<file path="src/rtl/win_scan_pkg.sv">
// Shared types and defaults for the sliding-window scan controller.
package win_scan_pkg;

    typedef enum logic [1:0] {
        StIdle,
        StFill,
        StRun,
        StDone
    } scan_state_e;

    localparam int unsigned WinDefault = 7;

endpackage

</file>
<file path="src/rtl/scan_counter.sv">
// Raster-order column/row counter; clr has priority over inc.
module scan_counter #(
    parameter int unsigned IMG_W = 640,
    parameter int unsigned IMG_H = 480
) (
    input  logic                       clk,
    input  logic                       rst,
    input  logic                       inc,
    input  logic                       clr,
    output logic [$clog2(IMG_W)-1:0]   col,
    output logic [$clog2(IMG_H)-1:0]   row,
    output logic                       last
);

    localparam int unsigned CW = $clog2(IMG_W);
    localparam int unsigned RW = $clog2(IMG_H);

    logic [CW-1:0] col_q, col_d;
    logic [RW-1:0] row_q, row_d;
    logic          col_max, row_max;

    assign col_max = (col_q == CW'(IMG_W - 1));
    assign row_max = (row_q == RW'(IMG_H - 1));

    always_comb begin
        col_d = col_q;
        row_d = row_q;
        if (clr) begin
            col_d = '0;
            row_d = '0;
        end else if (inc) begin
            if (col_max) begin
                col_d = '0;
                row_d = row_max ? '0 : row_q + RW'(1);
            end else begin
                col_d = col_q + CW'(1);
            end
        end
    end

    always_ff @(posedge clk or negedge rst) begin
        if (!rst) begin
            col_q <= '0;
            row_q <= '0;
        end else begin
            col_q <= col_d;
            row_q <= row_d;
        end
    end

    assign col  = col_q;
    assign row  = row_q;
    assign last = col_max && row_max;

endmodule

</file>
<file path="src/rtl/window_scan_ctrl.sv">
// Sliding WIN x WIN window scan controller for a raster pixel stream.
// Define WIN_SCAN_FRAME_CNT_EN to add a 16-bit completed-frame counter output.
module window_scan_ctrl
    import win_scan_pkg::*;
#(
    parameter int unsigned IMG_W = 640,
    parameter int unsigned IMG_H = 480,
    parameter int unsigned WIN   = WinDefault
) (
    input  logic                       clk,
    input  logic                       rst,
    input  logic                       frame_start,
    input  logic                       pix_valid,
    output logic                       pix_ready,
    input  logic                       out_ready,
    output logic                       shift_en,
    output logic [$clog2(IMG_W)-1:0]   col,
    output logic [$clog2(IMG_H)-1:0]   row,
    output logic                       win_valid,
    output logic                       frame_done,
`ifdef WIN_SCAN_FRAME_CNT_EN
    output logic [15:0]                frame_cnt,
`endif
    output logic                       busy
);

    localparam int unsigned CW = $clog2(IMG_W);
    localparam int unsigned RW = $clog2(IMG_H);

    scan_state_e state_q;
    logic        win_valid_q;
    logic        frame_done_q;
    logic        active;
    logic        transfer;
    logic        last;
    logic        win_hit;
    logic        fill_end;
    logic        cnt_clr;

    assign active    = (state_q == StFill) || (state_q == StRun);
    // frame_start blocks the transfer so an abort never consumes a pixel.
    assign pix_ready = active && out_ready && !frame_start;
    assign transfer  = pix_valid && pix_ready;
    assign shift_en  = transfer;

    assign win_hit  = (col >= CW'(WIN - 1)) && (row >= RW'(WIN - 1));
    assign fill_end = (col == CW'(WIN - 1)) && (row == RW'(WIN - 1));
    assign cnt_clr  = frame_start || (transfer && last);

    scan_counter #(
        .IMG_W (IMG_W),
        .IMG_H (IMG_H)
    ) u_scan_counter (
        .clk  (clk),
        .rst  (rst),
        .inc  (transfer),
        .clr  (cnt_clr),
        .col  (col),
        .row  (row),
        .last (last)
    );

    always_ff @(posedge clk or negedge rst) begin
        if (!rst) begin
            state_q      <= StIdle;
            win_valid_q  <= 1'b0;
            frame_done_q <= 1'b0;
        end else begin
            win_valid_q  <= transfer && win_hit;
            frame_done_q <= 1'b0;
            unique case (state_q)
                StIdle: begin
                    if (frame_start) state_q <= StFill;
                end
                StFill, StRun: begin
                    if (frame_start) begin
                        state_q <= StFill;
                    end else if (transfer && last) begin
                        state_q      <= StDone;
                        frame_done_q <= 1'b1;
                    end else if (state_q == StFill && transfer && fill_end) begin
                        state_q <= StRun;
                    end
                end
                StDone: begin
                    state_q <= frame_start ? StFill : StIdle;
                end
                default: state_q <= StIdle;
            endcase
        end
    end

`ifdef WIN_SCAN_FRAME_CNT_EN
    logic [15:0] frame_cnt_q;

    always_ff @(posedge clk or negedge rst) begin
        if (!rst) begin
            frame_cnt_q <= 16'd0;
        end else if (transfer && last) begin
            frame_cnt_q <= frame_cnt_q + 16'd1;
        end
    end

    assign frame_cnt = frame_cnt_q;
`endif

    assign win_valid  = win_valid_q;
    assign frame_done = frame_done_q;
    assign busy       = (state_q != StIdle);

endmodule

</file>
<file path="config.mk">
export PLATFORM = asap7
export DESIGN_NAME = window_scan_ctrl
export DESIGN_NICKNAME = d
export VERILOG_FILES = /design/src/rtl/win_scan_pkg.sv /design/src/rtl/scan_counter.sv /design/src/rtl/window_scan_ctrl.sv
export SDC_FILE = /design/constraint.sdc
export NUM_CORES = 1
export LEC_CHECK = 0
export ABC_AREA = 1
export BUFFER_PORTS_ARGS = -buffer_cell BUFx2_ASAP7_75t_R
export CORE_AREA = 1.5 1.5 8.3 8.5
export CORNER = TC
export DETAILED_ROUTE_END_ITERATION = 12
export DIE_AREA = 0 0 9.8 10
export MAX_ROUTING_LAYER = M5
export PLACE_DENSITY_LB_ADDON = 0.3
export REMOVE_ABC_BUFFERS = 1
export SYNTH_ARGS = -nofsm -noshare
export SYNTH_HDL_FRONTEND = slang
export SYNTH_HIERARCHICAL = 1
export SYNTH_MINIMUM_KEEP_SIZE = 0
export SYNTH_SLANG_ARGS = --single-unit
</file>
<file path="constraint.sdc">
# times in ps, capacitances in fF
create_clock -name clk -period 417 [get_ports clk]
set_input_delay 83.4 -clock clk [delete_from_list [all_inputs] [get_ports clk]]
set_output_delay 83.4 -clock clk [all_outputs]
set_load 1 [all_outputs]
</file>
== Word level (Yosys, flattened, before mapping) ==
Index checks and enable logic that the tools add are counted.

* $add $sub $neg: 2
* Order comparisons: 2
* Equality and inequality tests: 9
* Muxes and demuxes: 16
* Reduce and logical (&&, ||, !) cells: 20

{| class="wikitable"
|+ Operator list
! operator !! number
|-
| $mux 9 || 4
|-
| $mux 10 || 3
|-
| $add 10x1->10 const B || 1
|-
| $eq 10x10->1 const B || 1
|-
| $eq 10x3->1 const B || 1
|-
| $ge 10x3->1 const B || 1
|-
| $logic_and 1x1->1 || 10
|-
| $add 9x1->9 const B || 1
|-
| $eq 9x3->1 const B || 1
|-
| $eq 9x9->1 const B || 1
|-
| $ge 9x3->1 const B || 1
|-
| $mux 2 || 4
|-
| $pmux 2 s3 || 1
|-
| $reduce_bool 2->1 || 3
|-
| $eq 2x2->1 const B || 2
|-
| $mux 1 || 4
|-
| $ne 4x4->1 const B || 1
|-
| $reduce_and 2->1 || 2
|-
| $eq 2x1->1 const B || 1
|-
| $logic_not 2->1 || 1
|-
| $logic_or 1x1->1 || 2
|-
| $ne 2x2->1 const B || 1
|-
| $reduce_or 2->1 || 1
|-
| $logic_not 1->1 || 1
|}

* Register bits after elaboration: 23
* Bits of input ports: 5
* Output and inout bits: 24
* Word-level logic and storage cells: 54

== Longest topological paths before layout ==
Gate-level depths: netlist of run 1.

* Depth after elaboration: 11
* Mapped depth: 13
* Mapped depth without buffers: 12

== By module ==
The synthesis of run 1 kept the hierarchy.

{| class="wikitable"
|+ Modules (own cells, without submodules)
! module !! times used !! cells an instance !! area each (sq um)
|-
| scan_counter || 1 || 149 || 19.566
|-
| window_scan_ctrl || 1 || 52 || 6.167
|}

== Worst setup path after synthesis of run 1 ==
OpenSTA, ideal clock, no wires.

* Path kind: register to register
* Start point: register u_scan_counter.row_q[3], in the netlist u_scan_counter/row[3]
* End point: register u_scan_counter.col_q[7], in the netlist u_scan_counter/col[7]
* Setup time: 18.5 ps
* Arrival: 343.2 ps
* Required time: 398.5 ps
* Setup slack: 55.3 ps
* Stages on the path, launching flop included: 13
* Buffers on the path: 1
* Path through: DFFASRHQNx1 -> NOR2x1 -> NAND2x2 -> NOR3x1 -> AND4x1 -> AND3x4 -> NOR2x2 -> INVx2 -> BUFx4f -> NOR2x1 -> OR3x1 -> XOR2x2 -> AND2x4

* Cells in the longest elaborated chain, start to end: 5
* Elaborated cells between the ends (all ways): 6
* Those cells by class: eq/ne (1); mux (1); reduce/logical (4)

{| class="wikitable"
|+ Ends and longest elaborated chain
! element !! line !! text
|-
| start, declared || scan_counter.sv:19 || <nowiki>logic [RW-1:0] row_q, row_d;</nowiki>
|-
| start signal, assigned || scan_counter.sv:47 || <nowiki>row_q <= row_d;</nowiki>
|-
| $eq 9x9->1 (*) || scan_counter.sv:23 || <nowiki>assign row_max = (row_q == RW'(IMG_H - 1));</nowiki>
|-
| $logic_and 1x1->1 (*) || scan_counter.sv:53 || <nowiki>assign last = col_max && row_max;</nowiki>
|-
| named net last || window_scan_ctrl.sv:35 || <nowiki>logic last;</nowiki>
|-
| $logic_and 1x1->1 (*) || window_scan_ctrl.sv:48 || <nowiki>assign cnt_clr = frame_start || (transfer && last);</nowiki>
|-
| $logic_or 1x1->1 (*) || window_scan_ctrl.sv:48 ||
|-
| named net cnt_clr || window_scan_ctrl.sv:38 || <nowiki>logic cnt_clr;</nowiki>
|-
| $mux 10 / $reduce_bool 2->1 (equally long branches) || n/a ||
|-
| end signal, assigned || scan_counter.sv:46 || <nowiki>col_q <= col_d;</nowiki>
|-
| end, declared || scan_counter.sv:18 || <nowiki>logic [CW-1:0] col_q, col_d;</nowiki>
|}

Mark *: on every way through the listed nets, which the timed path passes. The rest lies on a longest branch.
A chain may end at the register's enable or synchronous reset.

== Worst setup path in the final report of run 1 ==
Same ends and word-level chain as after synthesis.

==> run_results.csv, run 1 <==
group,metric,value,unit
worst_setup_path,crit_slowest_cell,"DFFASRHQNx1",
global_routing,grt_pass1_vias,1649,
cts,cts_tree,"built",
global_routing,grt_pass1_wl,778,um
cts,cts_sinks,23,
route,drc,0,
synth,yosysUniqueCellTypes,31,
place,placed_area,29.6,um^2
worst_setup_path,crit_family,"simple AND/OR/NAND/NOR gates",
global_routing,track_usage,7.86,%
synth,synth_warnings,33,
route,drt-initial-drc-count,38,
route,drtAntennaViolNets,0,
place,gp_congestion,0.567,
power,max-vdd-ir-drop,0.00109,V
worst_setup_path,crit_type,"flip-flop to flip-flop",
synth,yosysMostFrequentCell,"INVx1",
cts,cts_buffers,3,
synth,synth_area,25.7,um^2
global_routing,grt_overflow_total,0,
cts,cts_resized,0,
floorplan,core_region_area,45.6,um^2
worst_setup_path,cp_data_arrival_time,419,ps
cts,clock_latency,50,ps
synth,syn_inst,201,
floorplan,dieHeight,10,um
final_layout,fin_area,29.9,um^2
final_layout,n_antenna_cell,0,
timing,fin_crit,379,ps
route,dr.pass1.iters,4,
cts,ctsHtreeMaxLevel,1,
timing,hold_viol_final,0,
final_layout,drive_gt1_share,27.9,%
worst_setup_path,crit_fanout,8,
cts,clk_pin_slew,42,ps
worst_setup_path,critical_path.startpoint_type,"flip-flop",
final_layout,nets,257,
worst_setup_path,reg2reg_depth,11,
timing,fin_hold_ws,39.0,ps
global_routing,grt_start_max_net_pins,24,
synth,ys_seq_elements,23,
timing,maxSlewViolCount,0,
cts,cts.hold.buffers_added,0,
worst_setup_path,path_cells,"NOR2x1, NAND2x2, NOR3x1, AND4x1, AND3x4, NOR2x2, INVx2, NOR2x1, OR3x1, XOR2x2, AND2x4",
route,vias,1730,
outcome,status,"finished clean",
worst_setup_path,worst_path_most_repeated_cell,"NOR2x1",
synth,yosys.area.top_type,"DFFASRHQNx1",
route,wl_per_cell,1.50,um
timing,max-slew-margin-rel,67.0,%
timing,clock_skew,5.67,ps
job,maxCapViolations,0,
cts,clockBufferDepth,2,
timing,tns,0,ps
synth,avgSynthCellArea,0.128,um^2
worst_setup_path,max_stage_delay,81,ps
worst_setup_path,critPathRequiredTime,457,ps
floorplan,dieWidth,9.80,um
route,via_per_inst,5.75,
synth,ys_top_cells_by_area,"DFFASRHQNx1, NAND2x1, NOR2x1",
cts,root_buffer,"BUFx2",
timing,rsz0062_at_grt,"no",
synth,synthArstFlopShare,100,%
synth,yosys_most_used_dff,"DFFASRHQNx1",
place,io_buffers,28,
hold_path,hold_class,"input pin to asynchronous set/reset pin",
power,power.density,3730,nW/um^2
synth,yosys.area.top_type_share,33.9,%
place,dpl.hpwl,371,um
floorplan,die_area,98.0,um^2
worst_setup_path,critical_path_buf_inv_count,1,
worst_setup_path,path_depth,11,
timing,worst_pin_slew,105,ps
route,routed_wl,452,um
floorplan,row_count,25,
synth,yosys-top-cells-count,"INVx1, NAND2x1, NOR2x1",
power,power.leakage,21.8,nW
timing,fin_crit_sh,90.9,%
floorplan,start_util,56.5,%
synth,ys_seq_area_share,33.9,%
final_layout,area_growth,16.1,%
timing,fmax,2640,MHz
cts,cts_setup_buffers,0,
worst_setup_path,end_kind,"flip-flop",
timing,setup_viol,0,
floorplan,io-pin-count,29,
-- cell families after synthesis --
group	after synthesis	share of synthesized area, %
AO/OA/AOI/OAI	34	15.7
XOR/XNOR	7	4.42
buffers and inverters	43	10.0
flip-flops	23	33.9
other	2	0.340
AND/OR/NAND/NOR	92	35.6
-- worst register-to-register path, delay by kind of cell, from the launching register on --
kind / cells / stage delay, ps
simple gates: 9 / 232
flops: 1 / 81
xor+xnor: 1 / 34
buf+inv: 1 / 22
-- worst paths after layout --
kind | start | to | slack [ps]
max in group asynchronous | rst | u_scan_counter/col[1]$_DFFE_PN0P_ | 347
min | rst | u_scan_counter/row[2]$_DFFE_PN0P_ | 39
min in group clk | frame_start | state_q[0]$_DFFE_PN0P_ | 55
max reg2reg | u_scan_counter/row[3]$_DFFE_PN0P_ | u_scan_counter/col[7]$_DFFE_PN0P_ | 38
max | u_scan_counter/row[3]$_DFFE_PN0P_ | u_scan_counter/col[7]$_DFFE_PN0P_ | 38
min reg2reg | state_q[1]$_DFFE_PN0P_ | state_q[1]$_DFFE_PN0P_ | 69
-- report_power, final --
part / internal, mW / total [mW] / switching, mW
clock: 0.00983 / 0.0304 / 0.0206
combinational: 0.0124 / 0.0348 / 0.0223
sequential: 0.0419 / 0.0462 / 0.00429
-- final cells by class --
class / instances / area [um^2]
Timing Repair Buffer: 31 / 2.30
Inverter: 37 / 1.76
Fill cell: 283 / 15.7
Multi-Input combinational cell: 133 / 14.3
Clock buffer: 4 / 0.292
Tie cell: 23 / 1.01
Tap cell: 50 / 1.46
Sequential cell: 23 / 8.72
-- state kept, by name, indices dropped and copies added (netlist names) --
| name | flops |
|---|---|
| frame_done | 1 |
| state_q | 2 |
| u_scan_counter/col | 10 |
| u_scan_counter/row | 9 |
| win_valid | 1 |
-- metal layers --
metal / part of all wire (%) / routed length, um / global-route usage [%]
M2: 39 / 175 / 13.4
M3: 50 / 225 / 12.2
M4: 7.3 / 33 / 1.59
M5: 3.8 / 17 / 2.07
M6: 0 / 0 / -
M7: 0 / 0 / -
-- metrics by stage --
| stage | utilization (%) | power (mW) | setup WS [ps] | cells |
|---|---|---|---|---|
| 2_1_floorplan | - | 0.0738 | 17.3 | 216 |
| 3_3_place_gp | 65.0 | 0.0826 | 46.8 | 297 |
| 3_5_place_dp | 65.0 | 0.0829 | 41.9 | 297 |
| 4_1_cts | 65.6 | 0.112 | 37.3 | 301 |
| 5_1_grt | 65.6 | 0.116 | 25.1 | 301 |
| 6_report | 65.6 | 0.111 | 37.8 | 301 |
-- layout by cell type (no fill, tap or decap), types with 4 or more instances in the layout --
cell type    synthesis  routed
XOR2x2               6       6
BUFx2                2      32
OR3x1                5       5
OAI21x1             21      21
TIEHIx1              2      23
NAND2x2              6       6
NAND2x1             28      28
NOR2x1              28      28
AND2x2               6       6
NOR2x2               5       5
DFFASRHQNx1         23      23
INVx1               33      33
AOI21x1              4       4
AND3x1               6       6
Power figures use the tool's default switching activity.
==> inputs of run 2 (changes only) <==
- CORE_AREA: 1.5 1.5 8.3 8.5 -> 1 1 7.8 8
- DIE_AREA: 0 0 9.8 10 -> 0 0 8.8 9
- SYNTH_HIERARCHICAL: 1 -> default
- SYNTH_MINIMUM_KEEP_SIZE: 0 -> default
==> run 2 against run 1 <==
Compared with the run above:
- synthesized cell count fell by 0.50%
- critical endpoint is now shift_en
- register-to-register slack improved by 53 ps
- sequential cell count did not move
- critical path depth fell by 8
- clock-buffer cell count did not move
==> run_results.csv, run 2 <==
group,metric,value,unit
outcome,status,"finished clean",
worst_setup_path,startpoint,"state_q[0]$_DFFE_PN0P_",
synth,synth_area,25.4,um^2
floorplan,die_area,79.2,um^2
floorplan,row_count,25,
route,drc,0,
timing,hold_viol_final,0,
synth,yosys_most_used_dff,"DFFASRHQNx1",
hold_path,hold_class,"input pin to asynchronous set/reset pin",
floorplan,io-pin-count,29,
worst_setup_path,critPathRequiredTime,334,ps
cts,cts_sinks,23,
worst_setup_path,reg2reg_from,"u_scan_counter.col[1]$_DFFE_PN0P_",
cts,cts_resized,0,
final_layout,nets,254,
final_layout,largest_reg_flops,10,
route,via_per_inst,5.75,
power,power.leakage,21.7,nW
final_layout,drive_gt1_share,25.8,%
timing,fmax,2980,MHz
timing,tns,0,ps
cts,cts.hold.buffers_added,0,
worst_setup_path,crit_type,"flip-flop to primary output",
final_layout,postLayoutCoreUtil,65.0,%
place,gp_congestion,0.587,
synth,yosys.area.top_type_share,34.4,%
timing,setup_viol,0,
synth,ys_seq_area_share,34.4,%
floorplan,core_region_area,45.6,um^2
timing,worst_pin_slew,102,ps
cts,clock_latency,50,ps
cts,cts_tree,"built",
synth,yosysUniqueCellTypes,26,
place,io_buffers,28,
route,dr.pass1.iters,3,
final_layout,layout_common_cells,"NOR2x1, BUFx2, INVx1, DFFASRHQNx1, TIEHIx1",
cts,ctsHtreeMaxLevel,1,
power,total_power,0.146,mW
timing,fin_crit_sh,80.5,%
synth,avgSynthCellArea,0.127,um^2
timing,rsz0062_at_grt,"no",
final_layout,n_antenna_cell,0,
floorplan,dieWidth,8.80,um
global_routing,track_usage,9.13,%
worst_setup_path,critical_path.startpoint_type,"flip-flop",
worst_setup_path,end_kind,"primary output",
cts,clockBufferDepth,2,
timing,fin_hold_ws,40.8,ps
final_layout,fill_cells,286,
global_routing,grt_pass1_vias,1595,
worst_setup_path,reg2reg_depth,8,
timing,max-slew-margin-rel,68.1,%
final_layout,multi_input_area,14.2,um^2
synth,synth_warnings,1,
final_layout,layout.cells.most_common,"NOR2x1",
floorplan,dieHeight,9,um
route,drt-initial-drc-count,28,
job,maxCapViolations,0,
cts,root_buffer,"BUFx2",
route,wl_per_cell,1.46,um
timing,clock_skew,4.61,ps
final_layout,area_growth,16.7,%
global_routing,grt_overflow_total,0,
cts,clk_pin_slew,41,ps
power,power.density,4930,nW/um^2
synth,synthArstFlopShare,100,%
route,routed_wl,434,um
final_layout,register_area,8.72,um^2
route,drtAntennaViolNets,0,
synth,yosys.area.top_type,"DFFASRHQNx1",
worst_setup_path,reg2reg_to,"u_scan_counter.col[9]$_DFFE_PN0P_",
timing,fin_crit,336,ps
worst_setup_path,endpoint,"shift_en",
power,max-vdd-ir-drop,0.00140,V
global_routing,grt_start_max_net_pins,24,
worst_setup_path,r2r_slack,91,ps
place,dpl.hpwl,348,um
route,vias,1713,
synth,yosys-top-cells-count,"NOR2x1, INVx1, DFFASRHQNx1",
synth,ys_seq_elements,23,
synth,ys_top_cells_by_area,"DFFASRHQNx1, NOR2x1, NAND2x1",
worst_setup_path,cp_data_arrival_time,252,ps
synth,yosysMostFrequentCell,"NOR2x1",
timing,maxSlewViolCount,0,
floorplan,start_util,55.7,%
cts,cts_setup_buffers,0,
worst_setup_path,crit_fanout,4,
global_routing,grt_pass1_wl,705,um
synth,syn_inst,200,
cts,cts_buffers,3,
[run 2: cell types whose count changed after synthesis, moves of 5 or more]
cell | previous run | this run
AND3x1 | 6 | 11
AO21x1 | 3 | 8
INVx1 | 33 | 28
NAND2x1 | 28 | 22
NAND2x2 | 6 | 0
NAND3x1 | 2 | 7
NOR2x1 | 28 | 34
OAI21x1 | 21 | 15
OR3x1 | 5 | 0
[run 2: worst max-delay path, cell delays in order, from the launching register on]
cell and delay [ps]:
DFFASRHQNx1 86, XOR2x1 40, AND4x1 50, BUFx2 27
[run 2: cell type report]
type	instances	share of cell area (%)
clock buffers	4	1.43
inverters	36	5.91
multi-input cells	134	48.0
flip-flops and latches	23	29.5
well taps	50	4.93
tie cells	23	3.40
repair buffers	28	6.90
[run 2: worst min path at each step]
stage	from	end	slack (ps)	cells after the start
floorplan	rst	frame_done$_DFF_PN0_	62	0
global placement	state_q[0]$_DFFE_PN0P_	state_q[0]$_DFFE_PN0P_	72	1
detailed placement	state_q[0]$_DFFE_PN0P_	state_q[0]$_DFFE_PN0P_	73	1
CTS	rst	frame_done$_DFF_PN0_	43	1
global route	rst	u_scan_counter.row[7]$_DFFE_PN0P_	40	1
finish	rst	u_scan_counter.row[7]$_DFFE_PN0P_	41	1
[run 2: where the power goes]
group          internal [mW]  total [mW]  switching (mW)
logic                 0.0212      0.0490          0.0277
clock network         0.0175      0.0378          0.0203
registers             0.0484      0.0590          0.0106
[run 2: routing by layer]
metal / wire length [um] / up-vias / GRT usage, % / share of wire, %
M7: 0 / - / - / 0
M6: 0 / 0 / - / 0
M5: 13 / 0 / 2.14 / 3.0
M4: 25 / 19 / 1.35 / 5.8
M3: 207 / 72 / 14.5 / 48
M2: 188 / 929 / 15.9 / 43
M1: - / 693 / - / -
[run 2: cell families (layout without fill, tap and decap cells)]
group,after synthesis,after routing,synth area share (%)
AOI/OAI and AO/OA,36,36,16.1
buffers and inverters,42,68,9.48
xor gates and xnor gates,8,8,5.11
and+or+nand+nor,90,90,34.8
DFF,23,23,34.4
other,1,23,0.172
[run 2: stage by stage]
step / cells / setup WS (ps) / area, um^2
global placement: 294 / 101 / 29.2
detailed placement: 294 / 99.5 / 29.2
floorplan: 216 / 123 / 25.7
CTS: 298 / 82.3 / 29.6
finish: 298 / 81.3 / 29.6
global route: 298 / 74.2 / 29.6
==> inputs of run 3 (changes only) <==
- CORE_AREA: 1 1 7.8 8 -> 1 1 8.1 8.3
- DIE_AREA: 0 0 8.8 9 -> 0 0 9.1 9.3
- clock period: 417 -> 275 ps (I/O delays scaled with it)
==> run 3 against run 2 <==
Compared with the run above:
- combinational power up 100%
- non-clock buffer count up 31
- final cell count up 11%
- via count up 8.9%
- critical path type unchanged
- largest cell class unchanged
- largest power group is now combinational logic
==> run_results.csv, run 3 (synthesis gave the netlist of run 2 again) <==
group,metric,value,unit
worst_setup_path,path_cells,"XOR2x1, AND4x2, BUFx3",
floorplan,core_region_area,49.7,um^2
timing,rsz0062_at_grt,"yes",
floorplan,dieWidth,9.10,um
global_routing,grt_pass1_wl,770,um
timing,maxSlewViolCount,0,
global_routing,grt_pass1_vias,1759,
worst_setup_path,cp_data_arrival_time,214,ps
hold_path,hold_class,"input pin to asynchronous set/reset pin",
timing,fin_crit,269,ps
timing,hold_viol_final,0,
job,maxCapViolations,0,
floorplan,start_util,51.1,%
floorplan,dieHeight,9.30,um
floorplan,io-pin-count,29,
timing,fmax,3720,MHz
final_layout,drive_gt1_share,35.1,%
final_layout,layout_common_cells,"NOR2x1, BUFx2, BUFx3, INVx1",
cts,clockBufferDepth,2,
cts,cts.hold.buffers_added,0,
timing,clock_skew,4.85,ps
timing,fin_crit_sh,97.8,%
worst_setup_path,end_kind,"primary output",
final_layout,layout.cells.most_common,"NOR2x1",
route,vias,1866,
worst_setup_path,crit_fanout,3,
worst_setup_path,crit_slowest_cell,"DFFASRHQNx1",
route,dr.pass1.iters,2,
outcome,status,"finished clean",
power,power.leakage,27.3,nW
place,dp_slack,3.94,ps
power,power.density,7000,nW/um^2
timing,fin_ws,6.10,ps
worst_setup_path,max_stage_delay,72,ps
timing,max-slew-margin-rel,67.9,%
worst_setup_path,critPathRequiredTime,220,ps
timing,worst_pin_slew,103,ps
place,io_buffers,28,
floorplan,die_area,84.6,um^2
power,total_power,0.227,mW
worst_setup_path,crit_type,"flip-flop to primary output",
global_routing,grt_overflow_total,0,
route,drc,0,
cts,clock_latency,50,ps
cts,root_buffer,"BUFx2",
final_layout,n_antenna_cell,0,
floorplan,row_count,26,
cts,cts_tree,"built",
route,routed_wl,482,um
global_routing,track_usage,9.27,%
worst_setup_path,critical_path.startpoint_type,"flip-flop",
cts,cts_sinks,23,
global_routing,grt_start_max_net_pins,24,
final_layout,largest_reg_flops,10,
cts,cts_buffers,3,
cts,clk_pin_slew,40,ps
cts,ctsHtreeMaxLevel,1,
route,drt-initial-drc-count,4,
route,drtAntennaViolNets,0,
place,dpl.hpwl,382,um
final_layout,area_growth,27.9,%
timing,setup_viol,0,
route,wl_per_cell,1.46,um
route,via_per_inst,5.64,
final_layout,nets,285,
power,max-vdd-ir-drop,0.00188,V
place,gp_congestion,0.588,
-- run 3: changes by cell type in the layout (fill, tap and decap cells not counted) --
cell / change
BUFx6f: +2
NAND2x1: -1
AND4x1: -1
AND4x2: +1
BUFx3: +30
BUFx10: -1
INVx2: +1
INVx1: -1
NAND2x2: +1
-- run 3: what timing repair did --
item,in CTS,in global routing
resized for setup,2,4
setup buffers,1,4
pin swaps,1,3
gates cloned,0,0
endpoints found under the setup margin,1,12
-- run 3: worst max-delay path: cells and delay by family (launching register included) --
| family | cells | cell delay [ps] |
|---|---|---|
| xor+xnor | 1 | 31 |
| buf+inv | 1 | 20 |
| flops | 1 | 72 |
| simple gates | 1 | 41 |
-- run 3: worst paths after layout --
check | from | end | slack, ps | depth (start not counted)
worst min-delay path | rst | u_scan_counter.row[5]$_DFFE_PN0P_ | 12 | 1
min in group clk | frame_start | u_scan_counter.row[3]$_DFFE_PN0P_ | 54 | 4
worst min register to register | u_scan_counter.row[0]$_DFFE_PN0P_ | u_scan_counter.row[0]$_DFFE_PN0P_ | 80 | 2
max in group asynchronous | rst | u_scan_counter.col[0]$_DFFE_PN0P_ | 236 | 1
worst max register to register | state_q[1]$_DFFE_PN0P_ | u_scan_counter.col[9]$_DFFE_PN0P_ | 7 | 8
worst max-delay path | state_q[0]$_DFFE_PN0P_ | shift_en | 6 | 3
-- run 3: power by group --
part / total [mW] / leakage (nW) / switching [mW] / internal (mW)
Clock: 0.0462 / 0.273 / 0.0313 / 0.0149
Combinational: 0.0994 / 23.7 / 0.0535 / 0.0459
Sequential: 0.0814 / 3.34 / 0.00804 / 0.0734
-- run 3: area by class of cell --
cell class | count | area, um^2
clock buffer | 4 | 0.292
fill | 305 | 17.2
inverter | 36 | 1.76
multi-input combinational | 134 | 14.3
sequential | 23 | 8.72
tap | 52 | 1.52
tie | 23 | 1.01
timing repair buffer | 59 | 4.88
-- run 3: per-layer routing --
layer	wire, um	track usage, %
M7	0	-
M6	0	-
M5	15	2.65
M4	30	1.46
M3	245	14.4
M2	190	16.2
-- run 3: metrics by stage --
stage | instances | util [%] | hold WS [ps] | TNS, ps | cell area [um^2]
6_report | 331 | 65.4 | 12.4 | 0 | 32.5
5_1_grt | 331 | 65.4 | 14.2 | -0.460 | 32.5
4_1_cts | 327 | 64.5 | 13.8 | -4.41 | 32.0
3_5_place_dp | 322 | 63.6 | 74.8 | 0 | 31.6
3_3_place_gp | 322 | 63.6 | 74.7 | 0 | 31.6
2_1_floorplan | 216 | - | 33.8 | -105 | 25.7
